[config.mk]
export PLATFORM = ihp-sg13g2
export DESIGN_NAME = pb_byte_tx
export DESIGN_NICKNAME = d
export VERILOG_FILES = /design/src/rtl/pb_byte_tx.sv
export SDC_FILE = /design/constraint.sdc
export NUM_CORES = 1
export LEC_CHECK = 0
export BUFFER_PORTS_ARGS = -buffer_cell sg13g2_buf_2
export CAP_MARGIN = 20
export CORE_ASPECT_RATIO = 1.25
export CORE_MARGIN = 35
export CORE_UTILIZATION = 45
export DETAILED_ROUTE_END_ITERATION = 8
export PLACE_DENSITY_LB_ADDON = 0.1
export SKIP_CTS_REPAIR_TIMING = 1
export SLEW_MARGIN = 15
export SYNTH_ARGS = -nofsm -noshare
export SYNTH_HDL_FRONTEND = slang
export SYNTH_SLANG_ARGS = --single-unit
[constraint.sdc]
create_clock -name clk -period 2.8 [get_ports clk]
set_clock_uncertainty 0.05 [all_clocks]
set_input_delay 0.28 -clock clk [delete_from_list [all_inputs] [get_ports clk]]
set_output_delay 0.28 -clock clk [all_outputs]
set_load 0.1 [all_outputs]
[src/rtl/pb_byte_tx.sv]
// Button-driven UART transmitter: each accepted send_next sends byte_cnt as one 8N1 frame (8E1 with `PB_TX_PARITY_EN), then byte_cnt increments.
// Latency: TX drops to the start bit one clock after send_next is sampled. One request is queued while busy, any further one is dropped and flagged on drop.
module pb_byte_tx #(
    parameter int BAUD_DIV = 434
) (
    input  logic       clk,
    input  logic       rst_n,
    input  logic       send_next,
    output logic       TX,
    output logic       tx_busy,
    output logic [7:0] byte_cnt,
    output logic       drop
);

    localparam int BW = (BAUD_DIV > 1) ? $clog2(BAUD_DIV) : 1;
    localparam logic [BW-1:0] BAUD_LAST = BW'(BAUD_DIV - 1);

    typedef enum logic [2:0] {
        IDLE   = 3'd0,
        START  = 3'd1,
        DATA   = 3'd2,
`ifdef PB_TX_PARITY_EN
        PARITY = 3'd3,
`endif
        STOP   = 3'd4
    } state_t;

    state_t        state_q, state_d;
    logic [BW-1:0] baud_q, baud_d;
    logic [2:0]    bit_q, bit_d;
    logic [7:0]    shift_q, shift_d;
    logic [7:0]    cnt_q, cnt_d;
    logic          pending_q, pending_d;
    logic          drop_q, drop_d;
    logic          tx_q, tx_d;
    logic          busy_q, busy_d;
    logic          baud_wrap;
`ifdef PB_TX_PARITY_EN
    logic          par_q, par_d;
`endif

    always_comb begin
        state_d   = state_q;
        baud_d    = baud_q;
        bit_d     = bit_q;
        shift_d   = shift_q;
        cnt_d     = cnt_q;
        pending_d = pending_q;
        drop_d    = 1'b0;
`ifdef PB_TX_PARITY_EN
        par_d     = par_q;
`endif
        baud_wrap = (baud_q == BAUD_LAST);

        if (state_q != IDLE) begin
            baud_d = baud_wrap ? '0 : baud_q + 1'b1;
        end

        case (state_q)
            IDLE: begin
                if (send_next || pending_q) begin
                    state_d   = START;
                    shift_d   = cnt_q;
                    baud_d    = '0;
                    bit_d     = 3'd0;
                    // A fresh request arriving while the queued one launches stays queued.
                    pending_d = send_next && pending_q;
`ifdef PB_TX_PARITY_EN
                    par_d     = ^cnt_q;
`endif
                end
            end
            START: begin
                if (baud_wrap) state_d = DATA;
            end
            DATA: begin
                if (baud_wrap) begin
                    shift_d = shift_q >> 1;
                    if (bit_q == 3'd7) begin
`ifdef PB_TX_PARITY_EN
                        state_d = PARITY;
`else
                        state_d = STOP;
`endif
                    end else begin
                        bit_d = bit_q + 3'd1;
                    end
                end
            end
`ifdef PB_TX_PARITY_EN
            PARITY: begin
                if (baud_wrap) state_d = STOP;
            end
`endif
            STOP: begin
                if (baud_wrap) begin
                    state_d = IDLE;
                    cnt_d   = cnt_q + 8'd1;
                end
            end
            default: state_d = IDLE;
        endcase

        // Requests while a frame is on the line, including its last stop clock.
        if (send_next && (state_q != IDLE)) begin
            if (pending_q) drop_d = 1'b1;
            else           pending_d = 1'b1;
        end

        // Outputs are registered, so derive them from the next state.
        case (state_d)
            START:   tx_d = 1'b0;
            DATA:    tx_d = shift_d[0];
`ifdef PB_TX_PARITY_EN
            PARITY:  tx_d = par_d;
`endif
            default: tx_d = 1'b1;
        endcase
        busy_d = (state_d != IDLE);
    end

    always_ff @(posedge clk or negedge rst_n) begin
        if (!rst_n) begin
            state_q   <= IDLE;
            baud_q    <= '0;
            bit_q     <= 3'd0;
            shift_q   <= 8'h00;
            cnt_q     <= 8'h00;
            pending_q <= 1'b0;
            drop_q    <= 1'b0;
            tx_q      <= 1'b1;
            busy_q    <= 1'b0;
        end else begin
            state_q   <= state_d;
            baud_q    <= baud_d;
            bit_q     <= bit_d;
            shift_q   <= shift_d;
            cnt_q     <= cnt_d;
            pending_q <= pending_d;
            drop_q    <= drop_d;
            tx_q      <= tx_d;
            busy_q    <= busy_d;
        end
    end

`ifdef PB_TX_PARITY_EN
    always_ff @(posedge clk or negedge rst_n) begin
        if (!rst_n) par_q <= 1'b0;
        else        par_q <= par_d;
    end
`endif

    assign TX       = tx_q;
    assign tx_busy  = busy_q;
    assign byte_cnt = cnt_q;
    assign drop     = drop_q;

endmodule
[ihp-sg13g2_excerpts/config.mk]
# Excerpt of ihp-sg13g2/config.mk
# A value set with ?= is a default, which the design's own settings replace.
export DONT_USE_CELLS += \
sg13g2_lgcp_1 \
sg13g2_sighold \
sg13g2_slgcp_1 \
sg13g2_dfrbp_2
export CORE_MARGIN ?= 17.5
export PLACE_DENSITY ?= 0.65
export MIN_ROUTING_LAYER    ?= Metal2
export MAX_ROUTING_LAYER    ?= Metal5
[ihp-sg13g2_excerpts/tech.lef]
# Excerpt of ihp-sg13g2/lef/sg13g2_tech.lef
LAYER Metal1
  TYPE ROUTING ;
  DIRECTION HORIZONTAL ;
  PITCH 0.42 ;
  WIDTH 0.16 ;
END Metal1
LAYER Metal2
  TYPE ROUTING ;
  DIRECTION VERTICAL ;
  PITCH 0.48 ;
  WIDTH 0.20 ;
END Metal2
LAYER Metal3
  TYPE ROUTING ;
  DIRECTION HORIZONTAL ;
  PITCH 0.42 ;
  WIDTH 0.20 ;
END Metal3
LAYER Metal4
  TYPE ROUTING ;
  DIRECTION VERTICAL ;
  PITCH 0.48 ;
  WIDTH 0.20 ;
END Metal4
LAYER Metal5
  TYPE ROUTING ;
  DIRECTION HORIZONTAL ;
  PITCH 0.42 ;
  WIDTH 0.20 ;
END Metal5
# Excerpt of ihp-sg13g2/lef/sg13g2_stdcell.lef
SITE CoreSite
  CLASS CORE ;
  SIZE 0.48 BY 3.78 ;
END CoreSite
[ihp-sg13g2_excerpts/setRC.tcl]
# Excerpt of ihp-sg13g2/setRC.tcl
# Resistance in kohm and capacitance in pF, per um of wire. Final timing uses extracted values instead.
set_layer_rc -layer Metal2 -resistance 2.53519E-03 -capacitance 1.69121E-04
set_layer_rc -layer Metal3 -resistance 1.54329E-03 -capacitance 1.82832E-04
set_layer_rc -layer Metal4 -resistance 6.31424E-04 -capacitance 1.66454E-04
set_layer_rc -layer Metal5 -resistance 6.84051E-04 -capacitance 8.57431E-05
set_wire_rc -signal -resistance 2.07259E-03 -capacitance 1.73072E-04
set_wire_rc -clock -resistance 2.48603E-03 -capacitance 1.44812E-04
[ihp-sg13g2_excerpts/cells.lib]
/* Parts of the Liberty data used for synthesis and timing (excerpt, values as in the source). It
   holds, for a selection of cell families, the type with the most total area after synthesis of run
   1. Some cells of the worst setup path after layout of run 1 are included. Delay tables are given
   for some arcs of that path. Other cells, attributes and tables are omitted. */
/* ihp-sg13g2/lib/sg13g2_stdcell_typ_1p20V_25C.lib */
library (sg13g2_stdcell_typ_1p20V_25C) {
  delay_model : table_lookup;
  capacitive_load_unit (1,pf);
  leakage_power_unit : "1pW";
  time_unit : "1ns";
  voltage_unit : "1V";
  nom_temperature : 25;
  nom_voltage : 1.2;
  operating_conditions (sg13g2_stdcell_typ_1p20V_25C) {
    process : 1;
    temperature : 25;
    voltage : 1.2;
  }
  lu_table_template (TIMING_DELAY_7x7ds1) {
    variable_1 : input_net_transition;
    variable_2 : total_output_net_capacitance;
  }
  cell (sg13g2_a22oi_1) {
    area : 10.8486;
    cell_leakage_power : 138.865;
    pin (Y) {
      direction : "output";
      function : "!((A1*A2)+(B1*B2))";
    }
    pin (A1) {
      direction : "input";
      capacitance : 0.00310361;
    }
    pin (A2) {
      direction : "input";
      capacitance : 0.00309569;
    }
    pin (B1) {
      direction : "input";
      capacitance : 0.00303787;
    }
    pin (B2) {
      direction : "input";
      capacitance : 0.00301539;
    }
  }
  cell (sg13g2_dfrbpq_1) {
    area : 48.9888;
    cell_leakage_power : 510.516;
    pin (Q) {
      direction : "output";
      function : "IQ";
      timing () {
        related_pin : "CLK";
        timing_sense : non_unate;
        timing_type : rising_edge;
        cell_fall (TIMING_DELAY_7x7ds1) {
          index_1 ("0.0186, 0.0966, 0.174, 0.3294, 0.6408, 1.263, 2.5074");
          index_2 ("0.001, 0.0234, 0.039, 0.0648, 0.108, 0.18, 0.3");
          values ( \
            "0.154285, 0.209118, 0.243731, 0.300859, 0.396453, 0.555453, 0.820278", \
            "0.191894, 0.246853, 0.281603, 0.338701, 0.434144, 0.593605, 0.857955", \
            "0.217177, 0.272107, 0.306819, 0.363899, 0.459339, 0.618299, 0.883161", \
            "0.253708, 0.308658, 0.343414, 0.400468, 0.495945, 0.654813, 0.919667", \
            "0.304544, 0.359502, 0.394272, 0.451322, 0.546755, 0.705678, 0.97054", \
            "0.373717, 0.428682, 0.463415, 0.520528, 0.615938, 0.774976, 1.03977", \
            "0.460282, 0.51517, 0.549932, 0.607023, 0.702482, 0.861511, 1.12629" \
          );
        }
      }
    }
    pin (CLK) {
      direction : "input";
      capacitance : 0.00276968;
    }
    pin (D) {
      direction : "input";
      capacitance : 0.00141962;
    }
    pin (RESET_B) {
      direction : "input";
      capacitance : 0.00508666;
    }
    ff (IQ,IQN) {
      clear : "RESET_B'";
      clocked_on : "CLK";
      next_state : "D";
    }
  }
  cell (sg13g2_nor2_1) {
    area : 7.2576;
    pin (Y) {
      direction : "output";
      function : "!(A+B)";
      timing () {
        related_pin : "A";
        timing_sense : negative_unate;
        timing_type : combinational;
        cell_rise (TIMING_DELAY_7x7ds1) {
          index_1 ("0.0186, 0.0966, 0.174, 0.3294, 0.6408, 1.263, 2.5074");
          index_2 ("0.001, 0.0234, 0.039, 0.0648, 0.108, 0.18, 0.3");
          values ( \
            "0.0419479, 0.172917, 0.262696, 0.410879, 0.65908, 1.07259, 1.76256", \
            "0.0656106, 0.20404, 0.294121, 0.442904, 0.691418, 1.10509, 1.79543", \
            "0.078468, 0.231196, 0.322426, 0.471306, 0.720053, 1.13415, 1.82326", \
            "0.0942048, 0.278964, 0.376611, 0.528871, 0.778382, 1.19248, 1.88214", \
            "0.113173, 0.354733, 0.468592, 0.635964, 0.89528, 1.31255, 2.0027", \
            "0.138483, 0.462657, 0.607311, 0.806095, 1.09842, 1.54006, 2.23976", \
            "0.171975, 0.607649, 0.801928, 1.06065, 1.41535, 1.92632, 2.68189" \
          );
        }
      }
    }
    pin (A) {
      direction : "input";
      capacitance : 0.00304068;
    }
    pin (B) {
      direction : "input";
      capacitance : 0.00291906;
    }
  }
  cell (sg13g2_o21ai_1) {
    area : 9.072;
    cell_leakage_power : 126.64;
    pin (Y) {
      direction : "output";
      function : "!((A1+A2)*B1)";
      timing () {
        related_pin : "A2";
        timing_sense : negative_unate;
        timing_type : combinational;
        cell_fall (TIMING_DELAY_7x7ds1) {
          index_1 ("0.0186, 0.0966, 0.174, 0.3294, 0.6408, 1.263, 2.5074");
          index_2 ("0.001, 0.0234, 0.039, 0.0648, 0.108, 0.18, 0.3");
          values ( \
            "0.0393224, 0.133673, 0.19786, 0.304057, 0.481726, 0.777599, 1.27088", \
            "0.0625656, 0.168741, 0.233757, 0.340186, 0.518086, 0.81456, 1.30742", \
            "0.0752713, 0.197652, 0.26575, 0.373535, 0.551716, 0.848064, 1.34173", \
            "0.0903018, 0.244209, 0.320506, 0.435625, 0.617644, 0.914489, 1.40805", \
            "0.105905, 0.314431, 0.408094, 0.540585, 0.739224, 1.04678, 1.54334", \
            "0.119384, 0.412472, 0.536391, 0.703169, 0.938571, 1.28172, 1.80436", \
            "0.127418, 0.532428, 0.707497, 0.935265, 1.23622, 1.65535, 2.25106" \
          );
        }
      }
    }
    pin (A1) {
      direction : "input";
      capacitance : 0.00337155;
    }
    pin (A2) {
      direction : "input";
      capacitance : 0.0033406;
    }
    pin (B1) {
      direction : "input";
      capacitance : 0.00320963;
    }
  }
  cell (sg13g2_xnor2_1) {
    area : 14.5152;
    cell_leakage_power : 194.767;
    pin (Y) {
      direction : "output";
      function : "!(A^B)";
    }
    pin (A) {
      direction : "input";
      capacitance : 0.00562179;
    }
    pin (B) {
      direction : "input";
      capacitance : 0.00508831;
    }
  }
}
# Word level (Yosys, flattened, before mapping)
# Cells that the tools add are included.
word_totals:
  elab_cells: 57
  mem_count: 0
  ramBits: 0
  mem_bits_ro: 0
  reg_bits: 35
  latchBits: 0
op_classes:
  eq_ne: 10
  n_addsub: 3
  n_shift: 0
  bitwise_logic: 0
  div_mod_pow: 0
  multipliers: 0
  n_lt_le_gt_ge: 0
  n_reduce_logical: 10
  mux: 24
ops:
  columns: ["cell", "n"]
  rows:
  - ["$mux 9", 4]
  - ["$mux 3", 8]
  - ["$mux 8", 2]
  - ["$pmux 8 s2", 1]
  - ["$pmux 3 s4", 1]
  - ["$add 9x1->9 const B", 1]
  - ["$eq 9x9->1 const B", 1]
  - ["$add 8x1->8 const B", 1]
  - ["$eq 3x1->1 const B", 2]
  - ["$eq 3x2->1 const B", 2]
  - ["$eq 3x3->1 const B", 2]
  - ["$mux 1", 6]
  - ["$ne 2x2->1 const B", 3]
  - ["$pmux 3 s2", 1]
  - ["$reduce_bool 3->1", 2]
  - ["$reduce_and 4->1", 1]
  - ["$add 3x1->3 const B", 1]
  - ["$logic_not 3->1", 1]
  - ["$reduce_and 3->1", 1]
  - ["$logic_and 1x1->1", 2]
  - ["$pmux 1 s2", 1]
  - ["$reduce_and 2->1", 1]
  - ["$reduce_bool 2->1", 1]
  - ["$logic_or 1x1->1", 1]

# Logic depth before layout (Yosys ltp)
# Gate-level depths: netlist of run 1.
depth:
  ltp_word: 6
  mapped_depth: 7

# Worst setup path after synthesis of run 1
# Ideal clock, no wire load.
synth_path:
  path_kind: "register to register"
  start: "reg cnt_q[0] (netlist: byte_cnt[0])"
  end: "reg cnt_q[7] (netlist: byte_cnt[7])"
  synth_period_minus_slack_ns: 1.374
  required_ns: 2.612
  stages_incl_launch_ff: 6
  slack_ns: 1.426
  arrival_ns: 1.186
  cell_sequence: "dfrbpq_1 > nand2b_1 > nor2_1 > and4_2 > nand4_1 > xnor2_1"
synth_between:
  elab_chain_cells: 1
synth_rtl:
  columns: ["element", "line_no", "text"]
  rows:
  - ["start: declaration", "32", "logic [7:0] cnt_q, cnt_d;"]
  - ["start signal: assignment", "138", "cnt_q <= cnt_d;"]
  - ["$add 8x1->8", "98", "cnt_d = cnt_q + 8'd1;"]
# No other way between the ends.
# A chain may end at the register's enable or synchronous reset.

# Final worst setup path of run 1
layout_path:
  start: "reg state_q[0]"
  end: "reg shift_q[4]"
layout_between:
  elab_chain_cells: 3
  elab_cells_between_ends: 7
  classes_between: "3 x eq/ne; 1 x mux; 3 x reduce/logical"
layout_rtl:
  columns: ["element", "line_no", "text"]
  rows:
  - ["start: declaration", "28", "state_t state_q, state_d;"]
  - ["start signal: assignment", "134", "state_q <= state_d;"]
  - ["$eq 3x2->1 or $logic_not 3->1 (tied branches)", "59", "case (state_q)"]
  - ["$ne 2x2->1 (no source line) or $reduce_bool 2->1 (tied branches)", null, null]
  - ["$reduce_and 3->1 (no source line)", null, null]
  - ["end signal: assignment", "137", "shift_q <= shift_d;"]
  - ["end: declaration", "31", "logic [7:0] shift_q, shift_d;"]
# Parallel ways exist; a longest one is shown, timed or not.

# Use of the excerpt's cells after synthesis of run 1
synth_cell_usage:
  columns: ["lib_cell", "n", "total_area_um2"]
  rows:
  - ["dfrbpq_1", 35, 1714.6]
  - ["o21ai_1", 28, 254.0]
  - ["a22oi_1", 11, 119.3]
  - ["xnor2_1", 7, 101.6]
  - ["nor2_1", 11, 79.8]
  - ["other types (24)", 99, 954.4]
  - ["total", 191, 3223.8]

# Worst setup path after layout of run 1, arc by arc
# With extracted wires. A load is pins plus wire; the timer also models wire resistance, so a delay can differ from the table's value at that load.
layout_launch:
  path_kind: "register to register"
  launch_clock_arrival_ns: 0.2196
layout_arcs:
  columns: ["lib_cell", "pins", "edge_in_out", "input_wire_delay_ns", "input_transition_ns", "output_load_pF", "arc_delay_ns"]
  rows:
  - ["dfrbpq_1", "CLK -> Q", "rise -> fall", 0.0000, 0.0371, 0.0183, 0.2055]
  - ["buf_1", "A -> X", "fall -> fall", 0.0003, 0.0641, 0.0246, 0.1304]
  - ["nor2_1", "A -> Y", "fall -> rise", 0.0002, 0.0824, 0.0155, 0.1500]
  - ["nand4_1", "D -> Y", "rise -> fall", 0.0000, 0.1475, 0.0112, 0.2046]
  - ["o21ai_1", "A2 -> Y", "fall -> rise", 0.0001, 0.1634, 0.0206, 0.2601]
  - ["buf_1", "A -> X", "rise -> rise", 0.0002, 0.2419, 0.0336, 0.2128]
  - ["o21ai_1", "A2 -> Y", "rise -> fall", 0.0005, 0.1432, 0.0033, 0.0823]
layout_path_end:
  arrival_ns: 1.4666
  required_ns: 2.8575
  slack_ns: 1.3910

==> flow_metrics.tcl, run 1 <==
set metrics [dict create \
    antenna_left 0 \
    synthToLayoutAreaGrowth_pct 7.260 \
    synthesis.nets 194 \
    netlist.area_leader.share_pct 53.19 \
    drtIter0Drc 125 \
    synthCells 191 \
    routed_via_density 6.475 \
    cts_made_buffers 9 \
    worst_skew_pair.late_latency_ns 0.22 \
    place.port_buffers 13 \
    yosysTopAreaCell "dfrbpq_1" \
    synth-xor-area-share_pct 4.052 \
    total_vias_in_the_final_route 1431 \
    final_net_count 221 \
    post-synth-top-count-cell "dfrbpq_1" \
    fanout_violations 0 \
    synth.area.top_cells "dfrbpq_1 (53%), o21ai_1 (7.9%), a22oi_1 (3.7%)" \
    min_path_type "primary input to flip-flop" \
    worst_ir_drop_vdd_uv 2643 \
    timing.final.hold_violations 0 \
    globalRouteTotalUtil_pct 3.181 \
    post_synth_num_cell_types 29 \
    slew_headroom_pct 85.86 \
    outcome "finished, final reports clean" \
    period_share_pct 50.32 \
    cts_tree "built" \
    synth.area.mux_share_pct 0 \
    first_global_vias 1410 \
    post_synth.cell_area_avg_um2 16.88 \
    antenna_violations_before_repair 0 \
    synth-main-ff-cell "dfrbpq_1" \
    final_critical_period_ns 1.409 \
    post-dp-hpwl_um 4072 \
    timing_max_transition_violations_final 0 \
    path_max_fanout 7 \
    path_cells "buf_1 > nor2_1 > nand4_1 > o21ai_1 > buf_1 > o21ai_1" \
    coreArea_um2 6837 \
    worst-endpoint-arrival_ns 1.47 \
    path_delay_family "simple AND/OR/NAND/NOR gates" \
    drt_drc_violations_left 0 \
    clock-root-buffer "buf_4" \
    top_achievable_clock_speed_ghz 0.7097 \
    floorplan.die.height_um 164.6 \
    die_w_um 145.7 \
    cts.htree.levels 3 \
    maxCapViolCount 0 \
    area_of_combinational_cells_with_multiple_inputs_um2 1297 \
    synth_area_um2 3224 \
    register_bit_count_reported_by_yosys 35 \
    timing.final.setup_violations 0 \
    floorplan.initialDensity_pct 47.16 \
    synth_seq_area_share_pct 53.19 \
    largest_net_degree_at_the_start_of_global_routing 9 \
    grt_overflow_total 0 \
    critPathBufInv 2 \
    rsz0062_at_grt "false" \
    yosys.area_share.simple_pct 20.37 \
    filler_cell_count 400 \
    clkSlewWorstSetupHoldPaths_ns 0.04 \
    max_slew.worst_pin.slew_ns 0.3546 \
    p_leak_nw 224.9 \
    powerDensity_nw_per_um2 311.3 \
    num_tap_cells 0 \
    worst_setup_path_end_kind "flip-flop" \
    clock_path_buffers 2 \
    synth_compound_gate_area_share_pct 15.80 \
    critical_path.max_stage_delay_ns 0.26 \
    cp-start-kind "flip-flop" \
    yosys_warnings 1 \
    worst-endpoint-required_ns 2.86 \
    final_total_negative_setup_slack_ns 0 \
    row_count 24 \
    cpMaxStageDelayCell "o21ai_1" \
    drive_above_1_share_pct 14.03 \
    num_antenna_cells 0 \
    wl_per_cell_um 24.52 \
    grt_first_pass_wirelength_um 8517 \
    synth_comb_area_leader "simple AND/OR/NAND/NOR gates" \
    wirelength_um 5420 \
    i_o_pins 14 \
    dr.pass1.iters 4 \
    post_synth_most_frequent_cells "dfrbpq_1 (35), o21ai_1 (28), inv_1 (18)" \
    clock_sink_count 35 \
    setup.worst_path.class "flip-flop to flip-flop" \
    p_total_w 0.001077 \
    place_congestion 0.4889 \
    regArea_um2 1715 \
    floorplan.die_area_um2 23990 \
]
[layout by cell type, fill, tap and decap left out]
cell	Yosys	routed
o21ai_1	28	28
a22oi_1	11	11
buf_4	2	9
a21o_1	2	2
nand3b_1	1	1
nor2b_2	2	2
buf_2	0	13
nand4_1	3	3
nor2b_1	2	2
nand2b_1	9	9
buf_1	2	10
dfrbpq_1	35	35
nand2b_2	1	1
nor2_2	3	3
a221oi_1	2	2
and4_2	1	1
nand3_1	10	10
or2_1	1	1
xor2_1	2	2
inv_1	18	23
nand2_1	12	12
and2_2	2	2
xnor2_1	7	7
nor3_1	2	2
and3_1	4	4
a21oi_1	9	9
nor2_1	11	11
and4_1	2	2
and2_1	4	4
[cells by family after synthesis]
group / count (synthesis)
simple gates: 70
flops: 35
xor+xnor: 9
compound gates: 52
buf+inv: 25
[path summary, 6_finish.rpt]
path / from / end / slack [ns] / cells after the start
max: state_q[0]$_DFF_PN0_ / shift_q[4]$_DFFE_PN0P_ / 1.39 / 6
min: send_next / drop$_DFF_PN0_ / 0.17 / 2
max reg2reg: state_q[0]$_DFF_PN0_ / shift_q[4]$_DFFE_PN0P_ / 1.39 / 6
min reg2reg: byte_cnt[0]$_DFFE_PN0P_ / byte_cnt[0]$_DFFE_PN0P_ / 0.24 / 1
max in group asynchronous: rst_n / baud_q[4]$_DFF_PN0_ / 1.92 / 3
min in group asynchronous: rst_n / bit_q[1]$_DFFE_PN0P_ / 0.23 / 1
[registers in the layout (all words and copies together), names as in the netlist]
name       flops
state_q        3
shift_q        8
byte_cnt       8
bit_q          3
drop           1
pending_q      1
tx_busy        1
TX             1
baud_q         9
[per-layer routing]
metal / vias to the layer above / track usage (%) / wire, µm
Metal5: - / 0 / 0
Metal4: 0 / 0 / 118
Metal3: 26 / 4.756 / 2213
Metal2: 662 / 8.388 / 3088
Metal1: 743 / - / -
[layout make-up]
cell class | instances | area share, %
Inverter | 18 | 2.833
Sequential cell | 35 | 49.58
Timing Repair Buffer | 23 | 5.509
Clock buffer | 9 | 3.778
Clock inverter | 5 | 0.7870
Multi-Input combinational cell | 131 | 37.51
[power by group]
| part | switching (W) | total (W) | internal [W] |
|---|---|---|---|
| Combinational | 0.0000424 | 0.0000762 | 0.0000338 |
| Clock | 0.000121 | 0.000244 | 0.000123 |
| Sequential | 0.0000317 | 0.000757 | 0.000725 |
| Total | 0.000195 | 0.00108 | 0.000882 |
[per-stage QoR]
step	worst slack (ns)	cells	instance area [µm²]	hold slack, ns	util, %
after detailed placement	1.387	207	3300	0.2332	48.27
after floorplan	1.426	191	3224	0.2113	-
after CTS	1.372	221	3458	0.1584	50.58
final	1.391	221	3458	0.1696	50.58
after global routing	1.259	221	3458	0.1547	50.58
after global placement	1.416	207	3300	0.2229	48.27
Note: power is estimated with default switching activity, not from simulation.
==> run 2: changes to the inputs <==
Clock period 2.8 ns to 1.4 ns, I/O delays scaled along.
==> run 2 against run 1 <==
  * Total power up 100%
  * First-iteration DRC count down 47%
  * Cell count up 3.2%
  * Design area up 1.5%
  * Highest routed layer unchanged
  * Sequential cell count unchanged
  * Global-route usage up 0.16 points
  * Count of clock-buffer cells in the layout unchanged
  * Largest cell class unchanged
  * Routed wire length up 3.4%
==> flow_metrics.tcl, run 2 (synthesis gave the netlist of run 1 again) <==
set metrics [dict create \
    final_cell_area_um2 3511 \
    grt_first_pass_wirelength_um 8791 \
    drt_drc_violations_left 0 \
    cts_tree "built" \
    place_congestion 0.4911 \
    fanout_violations 0 \
    rsz0062_at_grt "false" \
    floorplan.initialDensity_pct 47.16 \
    top_achievable_clock_speed_ghz 0.7611 \
    i_o_pins 14 \
    worst-endpoint-arrival_ns 1.38 \
    first_global_vias 1413 \
    cts.htree.levels 3 \
    dr.pass1.iters 4 \
    final.setup.worst_slack_ns 0.08604 \
    grt_overflow_total 0 \
    worst-endpoint-required_ns 1.46 \
    num_tap_cells 0 \
    globalRouteTotalUtil_pct 3.345 \
    routed_via_density 6.268 \
    coreArea_um2 6837 \
    synthToLayoutAreaGrowth_pct 8.891 \
    commonest_non_fill_non_tap_cells_in_the_layout "dfrbpq_1 (35), o21ai_1 (28), inv_1 (23), buf_1 (16), buf_2 (14)" \
    wirelength_um 5602 \
    cp-start-kind "flip-flop" \
    min_path_type "primary input to flip-flop" \
    row_count 24 \
    total_vias_in_the_final_route 1429 \
    p_leak_nw 221.8 \
    clock_path_buffers 2 \
    antenna_violations_before_repair 0 \
    period_share_pct 93.85 \
    setup.worst_path.class "flip-flop to flip-flop" \
    final_net_count 228 \
    slew_headroom_pct 89.25 \
    largest_net_degree_at_the_start_of_global_routing 9 \
    max_slew.worst_pin.slew_ns 0.2695 \
    drive_above_1_share_pct 14.04 \
    place.port_buffers 13 \
    floorplan.die_area_um2 23990 \
    clock-root-buffer "buf_4" \
    timing.final.setup_violations 0 \
    timing_max_transition_violations_final 0 \
    clkSlewWorstSetupHoldPaths_ns 0.04 \
    mostFrequentLayoutCell "dfrbpq_1" \
    placed_area_um2 3353 \
    p_total_w 0.002166 \
    outcome "finished, final reports clean" \
    final_critical_period_ns 1.314 \
    timing.final.hold_violations 0 \
    powerDensity_nw_per_um2 616.9 \
    wl_per_cell_um 24.57 \
    place_ws_ns 0.1033 \
    worst_ir_drop_vdd_uv 4517 \
    worst_setup_path_end_kind "flip-flop" \
    final_total_negative_setup_slack_ns 0 \
    post-dp-hpwl_um 4266 \
    area_of_combinational_cells_with_multiple_inputs_um2 1297 \
    regArea_um2 1715 \
    die_w_um 145.7 \
    path_max_fanout 7 \
    largest_register_ffs 9 \
    maxCapViolCount 0 \
    filler_cell_count 398 \
    cts_made_buffers 9 \
    drtIter0Drc 66 \
    antenna_left 0 \
    num_antenna_cells 0 \
    floorplan.die.height_um 164.6 \
    clock_sink_count 35 \
    largest_register "baud_q" \
    fin_util_pct 51.35 \
    worst_skew_pair.late_latency_ns 0.23 \
]
run 2: changes by cell type in the layout (fill, tap and decap cells not counted):
| cell | change |
|---|---|
| buf_1 | +6 |
| buf_2 | +1 |
run 2: layout make-up:
type / instances / share of cell area, %
Sequential cell: 35 / 48.84
Timing Repair Buffer: 30 / 6.925
Multi-Input combinational cell: 131 / 36.95
Clock buffer: 9 / 3.721
Clock inverter: 5 / 0.7752
Inverter: 18 / 2.791
run 2: metal layers:
layer / part of all wire (%) / routed length, µm / vias to the layer above / GRT usage (%)
Metal1: - / - / 754 / -
Metal4: 1.7 / 98 / 0 / 0
Metal3: 42 / 2366 / 18 / 4.901
Metal2: 56 / 3137 / 657 / 8.955
Metal5: 0 / 0 / - / 0
run 2: worst paths after layout:
check	startpoint	endpoint	slack [ns]	depth (start not counted)
worst max-delay path	baud_q[7]$_DFF_PN0_	shift_q[5]$_DFFE_PN0P_	0.09	5
min in group asynchronous	rst_n	tx_busy$_DFF_PN0_	0.10	1
worst min-delay path	send_next	drop$_DFF_PN0_	0.02	2
worst min register to register	byte_cnt[0]$_DFFE_PN0P_	byte_cnt[0]$_DFFE_PN0P_	0.24	1
max in group asynchronous	rst_n	shift_q[0]$_DFF_PN0_	0.89	2
worst max register to register	baud_q[7]$_DFF_PN0_	shift_q[5]$_DFFE_PN0P_	0.09	5
run 2: power breakdown:
| group | internal (W) | switching, W | total [W] |
|---|---|---|---|
| Sequential | 0.00145 | 0.0000502 | 0.00150 |
| Clock | 0.000246 | 0.000245 | 0.000491 |
| Combinational | 0.0000728 | 0.000103 | 0.000175 |
| Total | 0.00177 | 0.000397 | 0.00217 |
run 2: per-stage QoR:
stage	std cells	hold slack (ns)
final	228	0.02282
after global routing	228	0.002908
after CTS	228	0.01756
after detailed placement	214	0.2327
after global placement	214	0.2220
after floorplan	191	0.1805
run 2: worst max-delay path, cell delays in order (launching register included):
cell and delay (ns):
dfrbpq_1 0.23, nor2b_2 0.17, nand4_1 0.18, o21ai_1 0.26, buf_1 0.23, o21ai_1 0.09
==> run 3: changes to the inputs <==
Settings changed: CELL_PAD_IN_SITES_DETAIL_PLACEMENT from default to 2, CELL_PAD_IN_SITES_GLOBAL_PLACEMENT from default to 2, CORE_UTILIZATION 45 to 40.
==> run 3 against run 2 <==
  * Count of clock-buffer cells in the layout stayed put
  * Clock power is 2% higher
  * Combinational power is 8% higher
  * Core utilization is 4.6 points lower
  * Sequential cell count stayed put
  * Sequential power hardly changed
  * Critical path depth is 1 higher
  * Die area is 6.7% higher
  * Total power is 0.98% higher
  * Global-route usage is 0.48 points higher
  * Sequential share of layout area is 0.43 points lower
  * Largest cell class unchanged
  * Largest power group unchanged
  * Highest routed layer unchanged
==> flow_metrics.tcl, run 3 (synthesis gave the netlist of run 1 again) <==
set metrics [dict create \
    worst-path-stages 6 \
    slew_headroom_pct 87.60 \
    dr.pass1.iters 4 \
    period_share_pct 92.35 \
    power.share.combinational_pct 8.6 \
    placed_area_um2 3368 \
    timing.critical_path.mode_cell "nand3_1" \
    rr_worst_depth 6 \
    wirelength_um 6855 \
    regArea_um2 1715 \
    globalRouteTotalUtil_pct 3.826 \
    net_load_switching_power_w 0.0004174 \
    top_achievable_clock_speed_ghz 0.7735 \
    p_leak_nw 261.5 \
    worst_flop_to_flop_path_startpoint "baud_q[0]$_DFF_PN0_" \
    largest_net_degree_at_the_start_of_global_routing 9 \
    floorplan.initialDensity_pct 42.56 \
    grt_overflow_total 0 \
    antenna_left 0 \
    final_cell_area_um2 3542 \
    seq_power_share_pct 68.5 \
    final_total_negative_setup_slack_ns 0 \
    hold_path_startpoint "send_next" \
    grt_first_pass_wirelength_um 10790 \
    num_antenna_cells 0 \
    cp-startpoint "baud_q[0]$_DFF_PN0_" \
    timing.final.setup_violations 0 \
    p_int_w 0.001770 \
    largest_register "baud_q" \
    clock_path_buffers 2 \
    worst-endpoint-arrival_ns 1.35 \
    outcome "finished, final reports clean" \
    setup.worst_path.class "flip-flop to flip-flop" \
    drtIter0Drc 73 \
    floorplan.die.height_um 170.4 \
    i_o_pins 14 \
    drt_drc_violations_left 0 \
    min_path_type "primary input to flip-flop" \
    final_net_count 232 \
    worst_skew_pair.late_latency_ns 0.23 \
    synthToLayoutAreaGrowth_pct 9.848 \
    wl_per_cell_um 29.55 \
    coreArea_um2 7575 \
    path_delay_family "simple AND/OR/NAND/NOR gates" \
    place_congestion 0.4786 \
    powerDensity_nw_per_um2 617.6 \
    timing.final.hold_violations 0 \
    drive_above_1_share_pct 14.22 \
    post-dp-hpwl_um 5102 \
    worst_setup_path_end_kind "flip-flop" \
    fanout_violations 0 \
    largest_register_ffs 9 \
    cpMaxStageDelayCell "dfrbpq_1" \
    cp-start-kind "flip-flop" \
    mostFrequentLayoutCell "dfrbpq_1" \
    max_slew.worst_pin.slew_ns 0.3110 \
    clock-root-buffer "buf_4" \
    place.port_buffers 13 \
    first_global_vias 1611 \
    num_tap_cells 0 \
    critical_path.max_stage_delay_ns 0.23 \
    clockPowerShare_pct 22.9 \
    row_count 25 \
    area_of_combinational_cells_with_multiple_inputs_um2 1297 \
    filler_cell_count 490 \
    path_max_fanout 6 \
    cts_made_buffers 9 \
    timing.hold.worst_path_depth 2 \
    worst_ir_drop_vdd_uv 3746 \
    cts.htree.levels 3 \
    critPathBufInv 1 \
    cts_tree "built" \
    clock_sink_count 35 \
    die_w_um 150.3 \
    clkSlewWorstSetupHoldPaths_ns 0.04 \
    timing_max_transition_violations_final 0 \
    worst-endpoint-required_ns 1.45 \
    final_critical_period_ns 1.293 \
    floorplan.die_area_um2 25610 \
    power.switching_fraction_pct 19.08 \
    maxCapViolCount 0 \
    routed_via_density 6.397 \
    total_vias_in_the_final_route 1484 \
    antenna_violations_before_repair 0 \
    commonest_non_fill_non_tap_cells_in_the_layout "dfrbpq_1 (35), o21ai_1 (28), inv_1 (23), buf_1 (19), buf_2 (15)" \
    path_cells "nor2b_2 > nand3_1 > buf_1 > nor2_1 > nand3_1 > xnor2_1" \
]
run 3: cell types whose count changed in the layout (fill, tap and decap cells not counted), sizes merged:
cell and delta:
buf +4
run 3: routing by layer:
| metal | routed length [µm] | GRT usage, % |
|---|---|---|
| Metal2 | 4172 | 10.46 |
| Metal3 | 2595 | 5.362 |
| Metal4 | 88 | 0 |
| Metal5 | 0 | 0 |
run 3: area by class of cell:
class	count	area share, %
inverters	18	2.766
multi-input cells	131	36.63
flip-flops and latches	35	48.41
repair buffers	34	7.736
clock buffers	9	3.689
clock inverters	5	0.7684
run 3: power by group through the flow:
stage | clock, W | combinational [W] | sequential (W)
2_1_floorplan | 0 | 0.000123 | 0.00152
3_5_place_dp | 0 | 0.000185 | 0.00151
3_3_place_gp | 0 | 0.000174 | 0.00151
5_1_grt | 0.000559 | 0.000210 | 0.00150
6_report | 0.000501 | 0.000189 | 0.00150
4_1_cts | 0.000515 | 0.000188 | 0.00150
run 3: stage by stage:
| stage | utilization [%] | setup slack (ns) | hold slack, ns | instances | power (W) |
|---|---|---|---|---|---|
| floorplan | - | 0.02641 | 0.1805 | 191 | 0.001640 |
| global placement | 44.46 | 0.1504 | 0.2322 | 216 | 0.001685 |
| detailed placement | 44.46 | 0.08021 | 0.2361 | 216 | 0.001699 |
| CTS | 46.54 | 0.03785 | 0.02367 | 230 | 0.002200 |
| global route | 46.75 | -0.002180 | 0.01390 | 232 | 0.002272 |
| finish | 46.75 | 0.1071 | 0.03687 | 232 | 0.002187 |
run 3: worst paths after layout:
| kind | endpoint | slack, ns |
|---|---|---|
| hold / removal | drop$_DFF_PN0_ | 0.04 |
| hold reg to reg | byte_cnt[0]$_DFFE_PN0P_ | 0.25 |
| min in group asynchronous | byte_cnt[1]$_DFFE_PN0P_ | 0.10 |
| max in group asynchronous | state_q[2]$_DFF_PN0_ | 0.88 |
| setup / recovery | byte_cnt[2]$_DFFE_PN0P_ | 0.11 |
| setup reg to reg | byte_cnt[2]$_DFFE_PN0P_ | 0.11 |
